--- src/rtl/onehot_sel_pkg.sv ---
// Shared types and default widths for the one-hot scan selector.
package onehot_sel_pkg;

  typedef enum logic [1:0] {
    IDLE = 2'd0,
    HOLD = 2'd1,
    SCAN = 2'd2
  } state_t;

  localparam int DEF_SEL_W   = 4;
  localparam int DEF_DWELL_W = 8;

endpackage

--- src/rtl/onehot_dec.sv ---
// Combinational index to one-hot decoder; the parent registers the result.
module onehot_dec #(
  parameter int SEL_W = 4
) (
  input  logic [SEL_W-1:0]         idx,
  output logic [(1<<SEL_W)-1:0]    onehot
);

  always_comb begin
    onehot      = '0;
    onehot[idx] = 1'b1;
  end

endmodule

--- src/rtl/onehot_scan_selector.sv ---
// One-hot select generator with hold/step control and optional automatic scan.
// Scan mode and its dwell counter exist only when ONEHOT_SCAN_SELECTOR_SCAN_EN is defined.
module onehot_scan_selector
  import onehot_sel_pkg::*;
#(
  parameter int SEL_W   = DEF_SEL_W,
  parameter int DWELL_W = DEF_DWELL_W
) (
  input  logic                     clk,
  input  logic                     rst,
  input  logic                     dis,
  input  logic                     load,
  input  logic [SEL_W-1:0]         sel_in,
  input  logic                     step,
  input  logic                     scan_start,
  input  logic                     scan_stop,
  input  logic [DWELL_W-1:0]       dwell,
  output logic [(1<<SEL_W)-1:0]    sel_out,
  output logic [SEL_W-1:0]         idx,
  output logic                     active,
  output logic                     wrap
);

  localparam int N = 1 << SEL_W;
  localparam logic [SEL_W-1:0] IDX_MAX = '1;

  state_t           state, state_nx;
  logic [SEL_W-1:0] idx_nx;
  logic             wrap_nx;
  logic [N-1:0]     dec_out;

`ifdef ONEHOT_SCAN_SELECTOR_SCAN_EN
  logic [DWELL_W-1:0] count, count_nx;
`else
  logic unused_scan_inputs;
  assign unused_scan_inputs = ^{scan_start, scan_stop, dwell};
`endif

  // Outputs are decoded from the next index so they line up with the registered state.
  onehot_dec #(.SEL_W(SEL_W)) u_dec (
    .idx    (idx_nx),
    .onehot (dec_out)
  );

  always_comb begin
    state_nx = state;
    idx_nx   = idx;
    wrap_nx  = 1'b0;
`ifdef ONEHOT_SCAN_SELECTOR_SCAN_EN
    count_nx = count;
`endif
    case (state)
      IDLE: begin
        if (load) begin
          state_nx = HOLD;
          idx_nx   = sel_in;
        end
`ifdef ONEHOT_SCAN_SELECTOR_SCAN_EN
        else if (scan_start) begin
          state_nx = SCAN;
          idx_nx   = '0;
          count_nx = '0;
        end
`endif
      end
      HOLD: begin
        if (load) begin
          idx_nx = sel_in;
        end
`ifdef ONEHOT_SCAN_SELECTOR_SCAN_EN
        else if (scan_start) begin
          state_nx = SCAN;
          count_nx = '0;
        end
`endif
        else if (step) begin
          idx_nx  = idx + 1'b1;
          wrap_nx = (idx == IDX_MAX);
        end
      end
`ifdef ONEHOT_SCAN_SELECTOR_SCAN_EN
      SCAN: begin
        if (load) begin
          state_nx = HOLD;
          idx_nx   = sel_in;
        end else if (scan_stop) begin
          state_nx = HOLD;
        end else if (count >= dwell) begin
          // >= so a dwell lowered below the running count still fires immediately
          idx_nx   = idx + 1'b1;
          count_nx = '0;
          wrap_nx  = (idx == IDX_MAX);
        end else begin
          count_nx = count + 1'b1;
        end
      end
`endif
      default: state_nx = IDLE;
    endcase
  end

  always_ff @(posedge clk) begin
    if (rst) begin
      state   <= IDLE;
      idx     <= '0;
`ifdef ONEHOT_SCAN_SELECTOR_SCAN_EN
      count   <= '0;
`endif
      sel_out <= '0;
      active  <= 1'b0;
      wrap    <= 1'b0;
    end else if (dis) begin
      sel_out <= '0;
      active  <= 1'b0;
      wrap    <= 1'b0;
    end else begin
      state   <= state_nx;
      idx     <= idx_nx;
`ifdef ONEHOT_SCAN_SELECTOR_SCAN_EN
      count   <= count_nx;
`endif
      sel_out <= (state_nx == IDLE) ? '0 : dec_out;
      active  <= (state_nx != IDLE);
      wrap    <= wrap_nx;
    end
  end

endmodule

--- config.mk ---
export PLATFORM = asap7
export DESIGN_NAME = onehot_scan_selector
export DESIGN_NICKNAME = d
export VERILOG_FILES = /design/src/rtl/onehot_sel_pkg.sv /design/src/rtl/onehot_dec.sv /design/src/rtl/onehot_scan_selector.sv
export SDC_FILE = /design/constraint.sdc
export NUM_CORES = 1
export LEC_CHECK = 0
export ABC_AREA = 1
export BUFFER_PORTS_ARGS = -buffer_cell BUFx4_ASAP7_75t_R
export CAP_MARGIN = 20
export CORE_MARGIN = 1
export CORE_UTILIZATION = 56
export CORNER = TC
export DETAILED_ROUTE_END_ITERATION = 12
export GPL_ROUTABILITY_DRIVEN = 0
export HOLD_SLACK_MARGIN = 12.0
export PLACE_DENSITY = 0.85
export SYNTH_ARGS = -nofsm -noshare
export SYNTH_HDL_FRONTEND = slang
export SYNTH_SLANG_ARGS = --single-unit
--- constraint.sdc ---
# times in ps, capacitances in fF
create_clock -name clk -period 360 [get_ports clk]
set_input_delay 54 -clock clk [delete_from_list [all_inputs] [get_ports clk]]
set_output_delay 54 -clock clk [all_outputs]
set_load 0.5 [all_outputs]
==> metrics.csv, run 1 <==
metric,value,unit
Clock Latency Late Sink,47,ps
FP Rows,21,
post-CTS setup repair buffer count,0,
largest net degree at the start of global routing,13,
CP max stage cell,DFFHQNx1,
Core ar.,32.5,um2
Synth area leaders,"DFFHQNx1 (36%), NOR2x1 (10%), NAND3x2 (7.8%), INVx1 (7.0%), AOI21x1 (6.8%)",
GRT M2 Usage,12.7,%
Comb power frac,22.5,%
Detail Route Antenna Nets,0,
RSZ-0062 raised after global routing,false,
top-area cell type share of the netlist area,35.8,%
Worst Path Arrival,213,ps
M2 wire length,99,um
critical-path maximum fanout,7,
Synth Warn #,1,
prevailing post-synth register cell,DFFHQNx1,
sequential power share,55.2,%
"flops & latches, synth",23,
async set-reset flop share out of synthesis,0,%
Hold Crit Class,in2reg,
register-to-register setup slack,101,ps
die height,7.78,um
Residual DRC,0,
most frequent cells in the layout,"INVx1 (30), BUFx4 (30), DFFHQNx1 (23)",
pre-CTS WS,104,ps
CTS resizes,0,
io pins,41,
syn_area_per_cell,0.128,um2
vias per cell,5.28,
crit path launch type,flop,
initial drt markers,29,
net switching power,0.0458,mW
CTS Buf Count,3,
total number of vias,1135,
critical path class,reg2out,
net total in the final layout,193,
Die ar.,60.6,um2
Hold Buf Count CTS,0,
fin crit period,267,ps
Synth cell types,23,
type of destination of the critical path,output pin,
starting density of the core,57.7,%
GRT M4 Usage,2.38,%
htree depth,1,
GR peak layer,M3,
ant diodes,0,
share of layout cells above drive strength 1,37.0,%
Clock Path Buffers,2,
port bufs,30,
max-cap violations,0,
WL per Instance,1.27,um
Final WS setup,92.7,ps
cell taking the most area after synthesis,DFFHQNx1,
M4 Wirelength,21,um
final wirelength,274,um
clock skew,4.08,ps
M3 wire length,140,um
Post-Route Setup TNS,0,ps
first-pass detailed-route iteration total,2,
"Clk pin slew, worst setup/hold paths",37,ps
Max Slew Vio Count,0,
Leakage,19.3,nW
Int Power,0.101,mW
area grow syn2layout,19.5,%
fmax,3.74,GHz
clock root cell,BUFx2,
final hold violations,0,
DP HPWL,242,um
GRT Total Usage,6.17,%
Synth Net Count,165,
crit-path max cell delay,97,ps
Peak VDD IR,4.05,mV
sequential share of the synthesized area,35.8,%
total grt overflow,0,
TritonCTS clock tree,done,
die width,7.78,um
Slew HR,66.7,%
Mapped Area,18.7,um2
GR Util M3,12.9,%
power after layout,0.147,mW
Least-Margin Pin Slew,107,ps
vias in the first global route,1200,
"Req. time, crit path",306,ps
status,completed,
Clk pwr share,22.2,%
crit path cell chain,INVx4 -> BUFx4,
Switching Fraction,31.1,%
Final Setup Violations,0,
Mapped Cells,146,
pwr dens,6580,nW/um2
first-pass GRT wire length,482,um
Tcrit/Tclk final,74.2,%
clock sink total,23,
kinds of logic after synthesis:
family / synth area share (%)
AND/OR/NAND/NOR: 31.5
AO/OA/AOI/OAI: 17.9
flip-flops: 35.8
buffers and inverters: 14.8
cells in the mapped netlist, types with 3 or more instances:
cell      instances
AND2x2            4
INVx1            30
BUFx6f            5
NAND2x1           7
OAI21x1          10
OA21x2            8
INVx3             3
NOR2x2            4
DFFHQNx1         23
NOR2x1           22
NAND3x2           5
AOI21x1          11
cell type report:
cell class	instances	area, um2
clock buffer	4	0.292
sequential	23	6.71
inverter	37	1.84
fill	154	10.1
timing repair buffer	30	3.06
multi-input combinational	79	9.26
tap	42	1.22
registers in the layout (all words and copies together), names as in the netlist:
signal   flops
sel_out     16
idx          4
active       1
wrap         1
state        1
path summary, 6_finish.rpt:
kind,start,end,cells past startpoint
setup / recovery,idx[0]$_SDFFE_PP0N_,idx[0],2
hold / removal,dis,idx[1]$_SDFFE_PP0N_,2
setup reg to reg,state[0]$_SDFFE_PP0N_,sel_out[10]$_SDFF_PP0_,4
hold reg to reg,idx[3]$_SDFFE_PP0N_,sel_out[0]$_SDFF_PP0_,4
power by group through the flow:
| stage | logic (mW) | registers [mW] | clock network (mW) |
|---|---|---|---|
| floorplan | 0.0320 | 0.0818 | 0 |
| global placement | 0.0327 | 0.0847 | 0 |
| detailed placement | 0.0333 | 0.0847 | 0 |
| CTS | 0.0333 | 0.0813 | 0.0328 |
| global route | 0.0348 | 0.0814 | 0.0351 |
| finish | 0.0332 | 0.0813 | 0.0327 |
critical path: cells and delay by family (launching register included):
kind / cells / cell delay [ps]
flip-flops: 1 / 97
buffers and inverters: 2 / 67
layer usage:
metal | share of wire [%] | up-vias
M1 | - | 484
M2 | 36 | 583
M3 | 51 | 46
M4 | 7.7 | 22
M5 | 4.7 | 0
M6 | 0 | 0
M7 | 0 | -
stage by stage:
| stage | util (%) | std cells | area, um2 | hold WS (ps) |
|---|---|---|---|---|
| after floorplan | - | 146 | 18.7 | 64.7 |
| after global placement | 68.1 | 211 | 22.1 | 92.5 |
| after detailed placement | 68.1 | 211 | 22.1 | 93.0 |
| after CTS | 69.0 | 215 | 22.4 | 34.7 |
| after global routing | 69.0 | 215 | 22.4 | 32.3 |
| final | 69.0 | 215 | 22.4 | 34.7 |
(Power assumes the default switching activity.)
==> run 2: changes to the inputs <==
--- a/config.mk
+++ b/config.mk
@@ -9,12 +9,12 @@
 export BUFFER_PORTS_ARGS = -buffer_cell BUFx4_ASAP7_75t_R
 export CAP_MARGIN = 20
 export CORE_MARGIN = 1
-export CORE_UTILIZATION = 56
+export CORE_UTILIZATION = 47
 export CORNER = TC
 export DETAILED_ROUTE_END_ITERATION = 12
 export GPL_ROUTABILITY_DRIVEN = 0
 export HOLD_SLACK_MARGIN = 12.0
-export PLACE_DENSITY = 0.85
+export PLACE_DENSITY = 0.76
 export SYNTH_ARGS = -nofsm -noshare
 export SYNTH_HDL_FRONTEND = slang
 export SYNTH_SLANG_ARGS = --single-unit
==> constraint.sdc (replaced) <==
# times in ps, capacitances in fF
create_clock -name clk -period 220 [get_ports clk]
set_input_delay 33 -clock clk [delete_from_list [all_inputs] [get_ports clk]]
set_output_delay 33 -clock clk [all_outputs]
set_load 0.5 [all_outputs]
==> metrics.csv, run 2 (synthesis results as in run 1) <==
metric,value,unit
status,"complete, but fails checks",
failing checks,negative setup slack,
clock sink total,23,
first-pass detailed-route iteration total,2,
most flop-heavy register,sel_out,
M3 wire length,160,um
final wirelength,304,um
"Clk pin slew, worst setup/hold paths",39,ps
htree depth,1,
Core ar.,38.9,um2
FP Rows,23,
Final WS setup,-0.667,ps
Worst R2R Start,idx[0]$_SDFFE_PP0N_,
worst reg2reg path depth,7,
Peak VDD IR,4.34,mV
starting density of the core,48.2,%
pre-CTS WS,-4.14,ps
net total in the final layout,208,
critical-path maximum fanout,6,
fillers,218,
fin crit period,221,ps
CTS Buf Count,3,
GRT Total Usage,5.82,%
Clock Path Buffers,2,
register-to-register setup slack,-0.7,ps
pwr dens,11000,nW/um2
most frequent cells in the layout,"BUFx4 (30), INVx1 (28), DFFHQNx1 (23)",
M4 Wirelength,31,um
Leakage,22.6,nW
Slew HR,80.7,%
Max Slew Vio Count,0,
clock root cell,BUFx2,
max reg flops,16,
total grt overflow,0,
"commonest non-fill, non-tap cell in the layout",BUFx4,
area grow syn2layout,30.6,%
worst hold endpoint,idx[0]$_SDFFE_PP0N_,
critical path class,reg2reg,
hold slack,30.4,ps
post-layout util,62.9,%
fmax,4.53,GHz
Post-DP Area,23.1,um2
vias per cell,5.21,
crit path launch type,flop,
Hold Crit Class,in2reg,
largest net degree at the start of global routing,14,
die width,8.31,um
hold_sp,dis,
Tcrit/Tclk final,100,%
Hold Path Depth,3,
Least-Margin Pin Slew,61.8,ps
first-pass GRT wire length,503,um
port bufs,30,
Worst Path Arrival,256,ps
final hold violations,0,
M2 wire length,101,um
clock skew,4.16,ps
DR top layer,M5,
Die ar.,69.1,um2
die height,8.31,um
type of destination of the critical path,flop,
Residual DRC,0,
ant diodes,0,
io pins,41,
"Req. time, crit path",255,ps
Clock Latency Late Sink,48,ps
RSZ-0062 raised after global routing,true,
vias in the first global route,1247,
initial drt markers,18,
"Design Area, Final",24.5,um2
WL per Instance,1.30,um
Regs by FF count,"sel_out: 16 flops, idx: 4 flops",
TritonCTS clock tree,done,
total number of vias,1218,
power after layout,0.270,mW
Critical R2R Capture,sel_out[12]$_SDFF_PP0_,
max-cap violations,0,
share of layout cells above drive strength 1,44.7,%
DP HPWL,259,um
Final Setup Violations,1,
Detail Route Antenna Nets,0,
-- run 2: worst max-delay path, cell delays in order, from the launching register on --
cell and delay (ps):
DFFHQNx1 61, BUFx6f 25, INVx8 12, NAND3x2 20, NOR2x2 19, OAI21x1 32
NAND2x2 21, NOR2x1 14
-- run 2: repair_timing --
item | 4_1_cts | 5_1_grt
pin swaps | 8 | 12
setup endpoints to repair | 15 | 17
hold buffers | 0 | 1
resized for setup | 5 | 6
endpoints found under the hold margin | 0 | 4
setup buffers | 4 | 2
-- run 2: through the flow --
| stage | std cells | TNS [ps] |
|---|---|---|
| global route | 234 | -72.1 |
| floorplan | 146 | 0 |
| CTS | 231 | -5.58 |
| detailed placement | 223 | -15.7 |
| global placement | 223 | 0 |
| finish | 234 | -0.667 |
-- run 2: worst max path at each step --
stage	from	to	slack [ps]	depth (start not counted)
after floorplan	idx[1]$_SDFFE_PP0N_	sel_out[8]$_SDFF_PP0_	12	8
after global placement	idx[0]$_SDFFE_PP0N_	sel_out[12]$_SDFF_PP0_	0.4	7
after detailed placement	idx[1]$_SDFFE_PP0N_	sel_out[12]$_SDFF_PP0_	-4	6
after CTS	idx[1]$_SDFFE_PP0N_	sel_out[12]$_SDFF_PP0_	-3	6
after global routing	idx[1]$_SDFFE_PP0N_	sel_out[12]$_SDFF_PP0_	-7	6
final	idx[0]$_SDFFE_PP0N_	sel_out[12]$_SDFF_PP0_	-0.7	7
-- run 2: power breakdown --
part	total, mW	switching [mW]	internal (mW)	leakage, nW
clock network	0.0700	0.0368	0.0332	0.512
logic	0.0704	0.0414	0.0289	17.0
registers	0.129	0.00252	0.127	5.08
-- run 2: area by class of cell --
class,count,area (um2),share of cell area (%)
Clock buffer,4,0.423,1.73
Timing Repair Buffer,45,4.59,18.8
Multi-Input combinational cell,79,9.43,38.6
Sequential cell,23,6.71,27.4
Tap cell,46,1.34,5.48
Inverter,37,1.97,8.05
-- run 2: routing by layer --
metal	track usage, %	vias to the layer above
M2	10.7	628
M5	2.69	0
M7	0	-
M3	13.1	63
M4	1.71	12
M1	-	515
M6	0	0
